File: config.mk
export PLATFORM = asap7
export DESIGN_NAME = dram_read_engine_flat
export DESIGN_NICKNAME = d
export VERILOG_FILES = /design/src/rtl/dram_read_engine_pkg.sv /design/src/rtl/dram_read_engine_if.sv /design/src/rtl/dram_read_engine_fifo.sv /design/src/rtl/dram_read_engine.sv /design/src/flat_wrapper.sv
export SDC_FILE = /design/constraint.sdc
export NUM_CORES = 2
export LEC_CHECK = 0
export ABC_AREA = 0
export BUFFER_PORTS_ARGS = -buffer_cell BUFx2_ASAP7_75t_R
export CAP_MARGIN = 0
export CORE_UTILIZATION = 56
export CORNER = BC
export CTS_BUF_LIST = BUFx4_ASAP7_75t_R
export DETAILED_ROUTE_END_ITERATION = 10
export PLACE_DENSITY_LB_ADDON = 0.25
export SYNTH_ARGS = -nofsm -noshare
export SYNTH_HDL_FRONTEND = slang
export SYNTH_SLANG_ARGS = --single-unit
File: constraint.sdc
# times in ps, capacitances in fF
create_clock -name clk -period 1390 [get_ports clk]
set_input_delay 278 -clock clk [delete_from_list [all_inputs] [get_ports clk]]
set_output_delay 278 -clock clk [all_outputs]
set_load 2 [all_outputs]
File: src/rtl/dram_read_engine_pkg.sv
// Shared constants and FSM encoding for the DRAM read engine.
package dram_rd_pkg;

  localparam int MEM_DW         = 128;
  localparam int WORD_W         = 32;
  localparam int WORDS_PER_BEAT = 4;
  localparam int BEAT_BYTES     = 16;

  typedef enum logic [1:0] {
    ST_IDLE  = 2'd0,
    ST_ISSUE = 2'd1,
    ST_DRAIN = 2'd2,
    ST_DONE  = 2'd3
  } state_t;

  // Beats needed for a word count; the +3 is done in 33 bits so 0xFFFF_FFFF cannot wrap.
  function automatic logic [31:0] beats_for(input logic [31:0] num);
    return 32'(({1'b0, num} + 33'd3) >> 2);
  endfunction

  function automatic logic [2:0] last_words_for(input logic [1:0] num_lsb);
    return (num_lsb == 2'd0) ? 3'd4 : {1'b0, num_lsb};
  endfunction

endpackage

File: src/rtl/dram_read_engine_if.sv
// Request, word-output and memory user-port signals of the DRAM read engine.
interface dram_read_engine_if #(
  parameter int ADDR_WIDTH = 32,
  parameter int MEM_DW     = 128
);

  logic                  kick;
  logic                  busy;
  logic [31:0]           read_num;
  logic [31:0]           read_addr;
  logic [31:0]           buf_dout;
  logic                  buf_we;
  logic                  mem_cmd_en;
  logic                  mem_cmd_rdy;
  logic [ADDR_WIDTH-1:0] mem_cmd_addr;
  logic                  mem_rd_valid;
  logic [MEM_DW-1:0]     mem_rd_data;
  logic                  align_err;

  // master: the engine itself; slave: the requester plus memory controller around it
  modport master (
    input  kick, read_num, read_addr, mem_cmd_rdy, mem_rd_valid, mem_rd_data,
    output busy, buf_dout, buf_we, mem_cmd_en, mem_cmd_addr, align_err
  );

  modport slave (
    output kick, read_num, read_addr, mem_cmd_rdy, mem_rd_valid, mem_rd_data,
    input  busy, buf_dout, buf_we, mem_cmd_en, mem_cmd_addr, align_err
  );

endinterface

File: src/rtl/dram_read_engine_fifo.sv
// Single-clock show-ahead beat FIFO with occupancy count and async reset.
module sync_beat_fifo #(
  parameter int WIDTH = 128,
  parameter int DEPTH = 16
) (
  input  logic                     clk,
  input  logic                     rst,
  input  logic                     wr_en,
  input  logic [WIDTH-1:0]         wr_data,
  input  logic                     rd_en,
  output logic [WIDTH-1:0]         rd_data,
  output logic [$clog2(DEPTH):0]   count,
  output logic                     empty
);

  localparam int AW = $clog2(DEPTH);

  logic [WIDTH-1:0] mem [DEPTH];
  logic [AW-1:0]    wr_ptr;
  logic [AW-1:0]    rd_ptr;
  logic             full;
  logic             do_wr;
  logic             do_rd;

  assign empty   = (count == '0);
  assign full    = (count == (AW+1)'(DEPTH));
  assign do_wr   = wr_en && !full;
  assign do_rd   = rd_en && !empty;
  assign rd_data = mem[rd_ptr];

  always_ff @(posedge clk) begin
    if (do_wr) mem[wr_ptr] <= wr_data;
  end

  always_ff @(posedge clk or posedge rst) begin
    if (rst) begin
      wr_ptr <= '0;
      rd_ptr <= '0;
      count  <= '0;
    end else begin
      if (do_wr) wr_ptr <= wr_ptr + AW'(1);
      if (do_rd) rd_ptr <= rd_ptr + AW'(1);
      if (do_wr && !do_rd)      count <= count + (AW+1)'(1);
      else if (do_rd && !do_wr) count <= count - (AW+1)'(1);
    end
  end

  // Credit accounting upstream must make this impossible.
  a_no_overflow: assert property (@(posedge clk) disable iff (rst) !(wr_en && full));

endmodule

File: src/rtl/dram_read_engine.sv
// Credit-limited DRAM read engine: one command per 128-bit beat, returned beats
// are buffered and serialised into 32-bit words.
//
//  state    | meaning
//  ---------+------------------------------------------------------------
//  ST_IDLE  | waiting for a kick with non-zero read_num
//  ST_ISSUE | issuing read commands while credit allows
//  ST_DRAIN | all commands sent, waiting for the last word to be written
//  ST_DONE  | one cycle with busy low before returning to idle
module dram_read_engine
  import dram_rd_pkg::*;
#(
  parameter int ADDR_WIDTH = 32,
  parameter int FIFO_DEPTH = 16
) (
  input  logic               clk,
  input  logic               rst,
  dram_read_engine_if.master bus
);

  localparam int CNT_W = $clog2(FIFO_DEPTH) + 1;

  state_t                state;
  state_t                state_nxt;
  logic [ADDR_WIDTH-1:0] cmd_addr;
  logic [31:0]           cmd_left;
  logic [31:0]           beats_left;
  logic [2:0]            last_words;
  logic [CNT_W-1:0]      outstanding;
  logic [CNT_W-1:0]      fifo_count;
  logic                  fifo_empty;
  logic [MEM_DW-1:0]     fifo_dout;
  logic [MEM_DW-1:0]     hold_data;
  logic [1:0]            hold_idx;
  logic [1:0]            hold_left;
  logic                  buf_we;
  logic [WORD_W-1:0]     buf_dout;
  logic                  align_err;
  logic                  cmd_en;
  logic                  active;
  logic                  kick_ok;
  logic                  cmd_fire;
  logic                  push;
  logic                  pop;
  logic                  credit_ok;

  assign active    = (state == ST_ISSUE) || (state == ST_DRAIN);
  assign kick_ok   = (state == ST_IDLE) && bus.kick && (bus.read_num != 32'd0);
  assign cmd_fire  = cmd_en && bus.mem_cmd_rdy;
  // Beats arriving outside a transfer are stale and never reach the buffer.
  assign push      = bus.mem_rd_valid && active;
  assign credit_ok = ({1'b0, fifo_count} + {1'b0, outstanding}) < (CNT_W+1)'(FIFO_DEPTH);
  assign pop       = active && (hold_left == 2'd0) && !fifo_empty && (beats_left != 32'd0);

  always_ff @(posedge clk or posedge rst) begin
    if (rst) state <= ST_IDLE;
    else     state <= state_nxt;
  end

  always_comb begin
    state_nxt = state;
    cmd_en    = 1'b0;
    unique case (state)
      ST_IDLE: begin
        if (kick_ok) state_nxt = ST_ISSUE;
      end
      ST_ISSUE: begin
        cmd_en = (cmd_left != 32'd0) && credit_ok;
        if (cmd_en && bus.mem_cmd_rdy && (cmd_left == 32'd1)) state_nxt = ST_DRAIN;
      end
      ST_DRAIN: begin
        if ((beats_left == 32'd0) && (hold_left == 2'd0)) state_nxt = ST_DONE;
      end
      ST_DONE: begin
        state_nxt = ST_IDLE;
      end
      default: state_nxt = ST_IDLE;
    endcase
  end

  always_ff @(posedge clk or posedge rst) begin
    if (rst) begin
      cmd_addr   <= '0;
      cmd_left   <= '0;
      last_words <= 3'd0;
      align_err  <= 1'b0;
    end else if (kick_ok) begin
      cmd_addr   <= ADDR_WIDTH'({bus.read_addr[31:4], 4'h0});
      cmd_left   <= beats_for(bus.read_num);
      last_words <= last_words_for(bus.read_num[1:0]);
      align_err  <= (bus.read_addr[3:0] != 4'h0);
    end else if (cmd_fire) begin
      cmd_addr   <= cmd_addr + ADDR_WIDTH'(BEAT_BYTES);
      cmd_left   <= cmd_left - 32'd1;
    end
  end

  always_ff @(posedge clk or posedge rst) begin
    if (rst) begin
      outstanding <= '0;
    end else if (cmd_fire && !push) begin
      outstanding <= outstanding + CNT_W'(1);
    end else if (push && !cmd_fire) begin
      outstanding <= outstanding - CNT_W'(1);
    end
  end

  sync_beat_fifo #(
    .WIDTH (MEM_DW),
    .DEPTH (FIFO_DEPTH)
  ) u_fifo (
    .clk     (clk),
    .rst     (rst),
    .wr_en   (push),
    .wr_data (bus.mem_rd_data),
    .rd_en   (pop),
    .rd_data (fifo_dout),
    .count   (fifo_count),
    .empty   (fifo_empty)
  );

  // Word 0 goes straight from the FIFO head to the output register so a beat
  // costs exactly two cycles of latency; words 1..3 come from the hold register.
  always_ff @(posedge clk or posedge rst) begin
    if (rst) begin
      beats_left <= '0;
      hold_data  <= '0;
      hold_idx   <= 2'd0;
      hold_left  <= 2'd0;
      buf_we     <= 1'b0;
      buf_dout   <= '0;
    end else if (kick_ok) begin
      beats_left <= beats_for(bus.read_num);
      buf_we     <= 1'b0;
    end else if (hold_left != 2'd0) begin
      buf_we    <= 1'b1;
      buf_dout  <= hold_data[{hold_idx, 5'd0} +: WORD_W];
      hold_idx  <= hold_idx + 2'd1;
      hold_left <= hold_left - 2'd1;
    end else if (pop) begin
      buf_we     <= 1'b1;
      buf_dout   <= fifo_dout[WORD_W-1:0];
      hold_data  <= fifo_dout;
      hold_idx   <= 2'd1;
      hold_left  <= (beats_left == 32'd1) ? 2'(last_words - 3'd1) : 2'd3;
      beats_left <= beats_left - 32'd1;
    end else begin
      buf_we <= 1'b0;
    end
  end

  assign bus.busy         = active;
  assign bus.buf_we       = buf_we;
  assign bus.buf_dout     = buf_dout;
  assign bus.mem_cmd_en   = cmd_en;
  assign bus.mem_cmd_addr = cmd_addr;
  assign bus.align_err    = align_err;

endmodule

File: src/flat_wrapper.sv
// flat-port wrapper written by rule: the top's interface ports become plain ports
module dram_read_engine_flat import dram_rd_pkg::*;
#(
  parameter int ADDR_WIDTH = 32,
  parameter int FIFO_DEPTH = 16
)
  (clk, rst, bus_kick, bus_read_num, bus_read_addr, bus_mem_cmd_rdy, bus_mem_rd_valid, bus_mem_rd_data, bus_busy, bus_buf_dout, bus_buf_we, bus_mem_cmd_en, bus_mem_cmd_addr, bus_align_err);
  dram_read_engine_if #(.ADDR_WIDTH(ADDR_WIDTH), .MEM_DW(128)) bus_i ();
  input  logic clk;
  input  logic rst;
  input wire logic [$bits(bus_i.kick)-1:0] bus_kick;
  input wire logic [$bits(bus_i.read_num)-1:0] bus_read_num;
  input wire logic [$bits(bus_i.read_addr)-1:0] bus_read_addr;
  input wire logic [$bits(bus_i.mem_cmd_rdy)-1:0] bus_mem_cmd_rdy;
  input wire logic [$bits(bus_i.mem_rd_valid)-1:0] bus_mem_rd_valid;
  input wire logic [$bits(bus_i.mem_rd_data)-1:0] bus_mem_rd_data;
  output wire logic [$bits(bus_i.busy)-1:0] bus_busy;
  output wire logic [$bits(bus_i.buf_dout)-1:0] bus_buf_dout;
  output wire logic [$bits(bus_i.buf_we)-1:0] bus_buf_we;
  output wire logic [$bits(bus_i.mem_cmd_en)-1:0] bus_mem_cmd_en;
  output wire logic [$bits(bus_i.mem_cmd_addr)-1:0] bus_mem_cmd_addr;
  output wire logic [$bits(bus_i.align_err)-1:0] bus_align_err;
  assign bus_i.kick = bus_kick;
  assign bus_i.read_num = bus_read_num;
  assign bus_i.read_addr = bus_read_addr;
  assign bus_i.mem_cmd_rdy = bus_mem_cmd_rdy;
  assign bus_i.mem_rd_valid = bus_mem_rd_valid;
  assign bus_i.mem_rd_data = bus_mem_rd_data;
  assign bus_busy = bus_i.busy;
  assign bus_buf_dout = bus_i.buf_dout;
  assign bus_buf_we = bus_i.buf_we;
  assign bus_mem_cmd_en = bus_i.mem_cmd_en;
  assign bus_mem_cmd_addr = bus_i.mem_cmd_addr;
  assign bus_align_err = bus_i.align_err;
  dram_read_engine #(.ADDR_WIDTH(ADDR_WIDTH), .FIFO_DEPTH(FIFO_DEPTH)) u_core (.clk(clk), .rst(rst), .bus(bus_i));
endmodule
== Word-level counts from Yosys, hierarchy flattened ==
Memories as Yosys holds them, arrays and structs flattened.
Index checks and enable logic that the tools add are counted.
Word-level totals
  register bits after elaboration: 284
  bits in writable memories: 2048
  input port bits: 197
  output and inout bits: 68
  memories: 1
Memories
  u_core.u_fifo.mem: words 16, bits a word 128, read ports 1, clocked after Yosys merged registers in 0, write ports 1, RTL line dram_read_engine_fifo.sv:18  | logic [WIDTH-1:0] mem [DEPTH];
Cells by class
  add/subtract/negate cells: 14
  $lt $le $gt $ge: 1
  equality and inequality tests: 10
  shifts and indexed selects: 1
  multiplexer cells: 29
  bitwise logic cells: 2
  reduce and logical (&&, ||, !) cells: 43
Operator list (number)
  $mux W32: 9
  $shiftx A128 B8 Y32: 1
  $reduce_bool A32 Y1: 3
  $eq A32 B1 Y1 const B: 2
  $sub A32 B1 Y32 const B: 2
  $add A32 B2 Y33 const B: 1
  $add A32 B5 Y32 const B: 1
  $logic_not A32 Y1: 1
  $mux W5: 4
  $mux W2: 9
  $logic_and A1 B1 Y1: 17
  $reduce_bool A2 Y1: 6
  $add A5 B1 Y5 const B: 2
  $sub A5 B1 Y5 const B: 2
  $add A4 B1 Y4 const B: 2
  $pmux W2 S4: 1
  $add A5 B5 Y6: 1
  $logic_not A1 Y1: 6
  $logic_not A2 Y1: 3
  $lt A6 B5 Y1 const B: 1
  $mux W1: 6
  $reduce_and A3 Y1: 2
  $eq A5 B5 Y1 const B: 1
  $logic_not A5 Y1: 1
  10 further kinds: 16

== Logic depth before layout (Yosys ltp) ==
  depth in word-level cells: 9
  mapped depth: 13

== Hierarchy ==
From an unflattened synthesis, not the netlist that was laid out.
Unflattened totals
  cell total of the unflattened synthesis: 12166
  area, all modules: 1590.707 µm²
Modules (own cells, without submodules)
  sync_beat_fifo: instances 1, cells an instance 10542, area an instance 1363.157 µm², sequential area each 602.125 µm²
  dram_read_engine: instances 1, cells an instance 1624, area an instance 227.550 µm², sequential area each 101.214 µm²

== Least setup slack after synthesis ==
No wires, ideal clock.
  path kind: in2reg
  start: input bus_mem_cmd_rdy
  end: register u_core.outstanding[3]
  data arrival time: 489.4 ps
  data required time: 1375.3 ps
  path slack: 885.9 ps
  cell stages on the path: 11
  cells stage by stage: AND3x1 > AND5x1 > NAND2x1 > BUFx3 > NOR2x2 > MAJx2 > FAx1 > INVx1 > AND3x1 > AO21x1 > XNOR2x2
On the way
  longest elaborated chain between the ends: 4
RTL lines
  start: declaration: RTL line flat_wrapper.sv:14  | input wire logic [$bits(bus_i.mem_cmd_rdy)-1:0] bus_mem_cmd_rdy;
  $logic_and A1 B1 Y1 (*): RTL line dram_read_engine.sv:49  | assign cmd_fire = cmd_en && bus.mem_cmd_rdy;
  $logic_not A1 Y1: RTL line dram_read_engine.sv:103  | end else if (push && !cmd_fire) begin
  $logic_and A1 B1 Y1: RTL line dram_read_engine.sv:103
  $reduce_bool A2 Y1 (no source line)
  end signal: assignment: RTL line dram_read_engine.sv:102  | outstanding <= outstanding + CNT_W'(1);
  end signal: assignment: RTL line dram_read_engine.sv:104  | outstanding <= outstanding - CNT_W'(1);
  end: declaration: RTL line dram_read_engine.sv:29  | logic [CNT_W-1:0] outstanding;
Mark *: on every way between the ends. The rest lies on a longest branch, timed or not.
A chain may end at the register's enable or synchronous reset.

== Worst setup path after layout ==
  start: register u_core.u_fifo.rd_ptr[0]
  end: register u_core.hold_data[94]
On the way
  longest elaborated chain between the ends: 1
RTL lines
  start: declaration: RTL line dram_read_engine_fifo.sv:20  | logic [AW-1:0] rd_ptr;
  start signal: assignment: RTL line dram_read_engine_fifo.sv:42  | if (do_rd) rd_ptr <= rd_ptr + AW'(1);
  $mem_v2 Z16 W128
  end signal: assignment: RTL line dram_read_engine.sv:143  | hold_data <= fifo_dout;
  end: declaration: RTL line dram_read_engine.sv:33  | logic [MEM_DW-1:0] hold_data;
No other way between the ends.

==> run metrics <==
largest stage delay on the critical path=59 ps; sum of net half-perimeters after detailed placement=21000 um; violation count after the first detailed-routing iteration=2628; std cell rows=198; Netlist Area Pre-Place=0.00161 mm^2; fillers=14500; kind of critical path=flip-flop to flip-flop; final standard cell utilization of the core=57.2%; failing checks=max-slew violations; flip-flop and latch area=703 um^2; CP arrival=789 ps; post-CTS setup buffer count=0; Max stage delay cell, worst path=BUFx6f_ASAP7_75t_R; Layout area overhead=1.74%; final std cell area, no fill=0.00164 mm^2; count of yosys warnings during synthesis=1; Hold Path Depth=1; count of boundary I/O pins=265; Starting Density=56.2%; total negative slack for setup checks=0 ps; post-cts repair resize count=0; Multi-input gate area=764 um^2; TritonCTS clock tree=done; die extent in y=55.6 um; Max Clock Freq=1450 MHz; result of the run=complete, but fails checks; worst-margin pin slew=396 ps; Die Span X=55.6 um; gate count after technology mapping=12600; Hold Violations, Final=0; H-tree depth=5; worst-case reg-to-reg path depth=11; Die Area=0.00309 mm^2; Sinks on Clock Net=2328; Crit Reg-Reg Endpoint=u_core.hold_data[94]; number of synthesized register bits=2328; M2 capacity usage during global routing=33.4%; WP buf/inv=4; final setup slack of the worst path=703 ps; Top FF cell, synth=DFFHQNx1_ASAP7_75t_R; top post-synthesis cells by area=DFFHQNx1_ASAP7_75t_R, AO21x1_ASAP7_75t_R, NOR2x1_ASAP7_75t_R; Vias/cell=8.21; worst-case clock skew=10.0 ps; Final Critical Period=687 ps; most prevalent standard cell on the critical path=BUFx6f_ASAP7_75t_R; register area share after synthesis=43.7%; chain of cells forming the critical path=BUFx6f -> BUFx6f -> BUFx6f -> BUFx6f -> AND2x2 -> AO21x1 -> OA21x2 -> OAI21x1 -> AND3x1 -> OR3x1 -> OA21x2; clock latency on the worst-skew pair=119 ps; M4 routed WL=4780 um; drt total wl=37000 um; layout cell share with drive strength beyond 1=22.3%; antenna viol nets, final=0; Synth async-reset ratio=12.0%; core region area=0.00286 mm^2; endpoint of the worst hold-timing path=u_core.cmd_left[31]; cell types with the highest counts after synthesis=AO21x1_ASAP7_75t_R, DFFHQNx1_ASAP7_75t_R, NOR2x1_ASAP7_75t_R; CP delay by family, top=buffers and inverters; vias in the first global route=98200; leading area contributor after synthesis=DFFHQNx1_ASAP7_75t_R; net count reported at finish=12700; Max-Slew Margin vs Limit=-23.8%; number of clock buffers inserted by TritonCTS=401; number of setup violations in the final report=0; number of unique standard cell types used by synthesis=45; number of antenna cells inserted=0; DR WL M3=17500 um; register clock-pin slew on the reported worst setup and hold paths=14 ps; DR WL/cell=2.76 um; top cell type's share of synthesized area=37.1%; Post-CTS Hold Buffers=0; Power Dens Cells=9030 mW/mm^2; cell with the most instances after synthesis=AO21x1_ASAP7_75t_R; per-instance average area after synthesis=0.128 um^2; Crit path required time=1492 ps; peak fanout along the critical path=113; Routability Congestion=0.577; r2r startpoint=u_core.u_fifo.rd_ptr[0]; M2 routed wirelength after detailed routing=13500 um; total routing usage reported by global routing=13.8%; M3 Use GR=27.9%; number of iterations in the first detailed-routing pass=5; port bufs=260; RSZ-0062 raised after global routing=false; global-route wire length before repair=55100 um; type of destination of the critical path=flip-flop; dpl ws=709 ps; number of buffers on the longest clock path=4; worst hold path type=flip-flop to flip-flop; start point of the worst hold path=u_core.cmd_left[31]; residual overflow from global routing=0; Critical Path Source Type=flip-flop; Placed Instance Area=0.00157 mm^2; master cell of the clock root buffer=BUFx4_ASAP7_75t_R; max-slew violation count=92; layer with the highest usage after global routing=M2; flop-to-flop setup slack=703 ps; total of max-cap violations=0; DRC Markers=0; global routing M4 resource utilization=3.41%; vias post-DR=110000; fin crit share=49.4%; pin count of the biggest net entering global routing=144; worst supply voltage drop on vdd=3930 uV; Leak Pwr=975 nW
metrics by stage:
stage          power, mW  instances  hold WS (ps)
2_1_floorplan       12.0      12800          36.9
3_3_place_gp        12.6      12700          39.5
3_5_place_dp        12.7      12700          40.9
4_1_cts             14.7      13400          41.1
5_1_grt             15.2      13400          42.8
6_report            14.8      13400          41.0
registers in the layout, summed over array words and instances (netlist names):
signal,cells
u_core.cmd_left,32
u_core.u_fifo.mem,2048
u_core.last_words,2
u_core.u_fifo.count,5
u_core.bus.mem_cmd_addr,28
u_core.u_fifo.wr_ptr,4
u_core.hold_idx,2
u_core.beats_left,32
u_core.state,2
u_core.bus.buf_dout,32
u_core.bus.buf_we,1
u_core.hold_left,2
u_core.hold_data,128
u_core.outstanding,5
u_core.u_fifo.rd_ptr,4
u_core.bus.align_err,1
cells in the final DEF (no fill, tap or decap), types with 5 or more instances in the layout:
| cell | count |
|---|---|
| OR2x2_ASAP7_75t_R | 6 |
| OAI21x1_ASAP7_75t_R | 204 |
| TIEHIx1_ASAP7_75t_R | 280 |
| BUFx3_ASAP7_75t_R | 63 |
| BUFx6f_ASAP7_75t_R | 54 |
| AND2x2_ASAP7_75t_R | 555 |
| AND4x1_ASAP7_75t_R | 42 |
| AO32x1_ASAP7_75t_R | 5 |
| OA211x2_ASAP7_75t_R | 710 |
| AOI22x1_ASAP7_75t_R | 5 |
| INVx3_ASAP7_75t_R | 14 |
| NAND2x1_ASAP7_75t_R | 736 |
| OR5x1_ASAP7_75t_R | 9 |
| AOI21x1_ASAP7_75t_R | 17 |
| AND3x4_ASAP7_75t_R | 10 |
| OR3x1_ASAP7_75t_R | 539 |
| AO21x2_ASAP7_75t_R | 30 |
| INVx5_ASAP7_75t_R | 5 |
| BUFx4_ASAP7_75t_R | 594 |
| INVx4_ASAP7_75t_R | 11 |
| XOR2x2_ASAP7_75t_R | 19 |
| INVx1_ASAP7_75t_R | 880 |
| DFFHQNx1_ASAP7_75t_R | 2048 |
| AND3x1_ASAP7_75t_R | 383 |
| OR4x1_ASAP7_75t_R | 17 |
| OA21x2_ASAP7_75t_R | 345 |
| INVx2_ASAP7_75t_R | 81 |
| XNOR2x2_ASAP7_75t_R | 73 |
| BUFx2_ASAP7_75t_R | 260 |
| AO21x1_ASAP7_75t_R | 2526 |
| DFFASRHQNx1_ASAP7_75t_R | 280 |
| NOR2x1_ASAP7_75t_R | 1937 |
| AND5x1_ASAP7_75t_R | 22 |
power by group:
group	total (mW)	switching, mW	internal, mW
Combinational	6.92	3.14	3.78
Sequential	5.86	0.942	4.92
Clock	2.01	0.969	1.04
cell type report:
class	count	share of cell area (%)
clock buffer	594	3.70
clock inverter	110	0.485
inverter	885	2.37
multi-input combinational	8223	46.7
sequential	2328	42.9
tap	596	1.06
tie	284	0.758
timing repair buffer	380	2.03
how the worst max path moves through the flow:
stage | start | to | slack [ps] | cells after the start
2_1_floorplan | rst | u_core.beats_left[0] | 578 | 1
3_3_place_gp | bus_mem_rd_valid | u_core.u_fifo.mem[9][111] | 683 | 9
3_5_place_dp | bus_mem_rd_valid | u_core.u_fifo.mem[9][111] | 709 | 9
4_1_cts | u_core.cmd_left[12] | bus_mem_cmd_en | 766 | 6
5_1_grt | u_core.cmd_left[12] | bus_mem_cmd_en | 759 | 6
6_report | u_core.u_fifo.rd_ptr[0] | u_core.hold_data[94] | 703 | 11
cells by family (layout without fill, tap and decap cells):
group | after synthesis | after routing | share of synthesized area [%]
AND/OR/NAND/NOR | 4272 | 4272 | 23.3
AO/OA/AOI/OAI | 3851 | 3851 | 23.0
flip-flops | 2328 | 2328 | 43.7
buffers and inverters | 2007 | 1969 | 8.94
XOR/XNOR | 95 | 95 | 0.949
adder cells (fa/ha/maj) | 5 | 5 | 0.0543
other | 2 | 284 | 0.00543
per-layer routing:
layer / share of wire (%) / up-vias
M4: 13 / 818
M1: - / 41300
M6: 0.0027 / 0
M3: 47 / 7354
M7: 0 / -
M5: 3.2 / 8
M2: 37 / 60500
No activity file was read; power rests on OpenSTA's default activity.
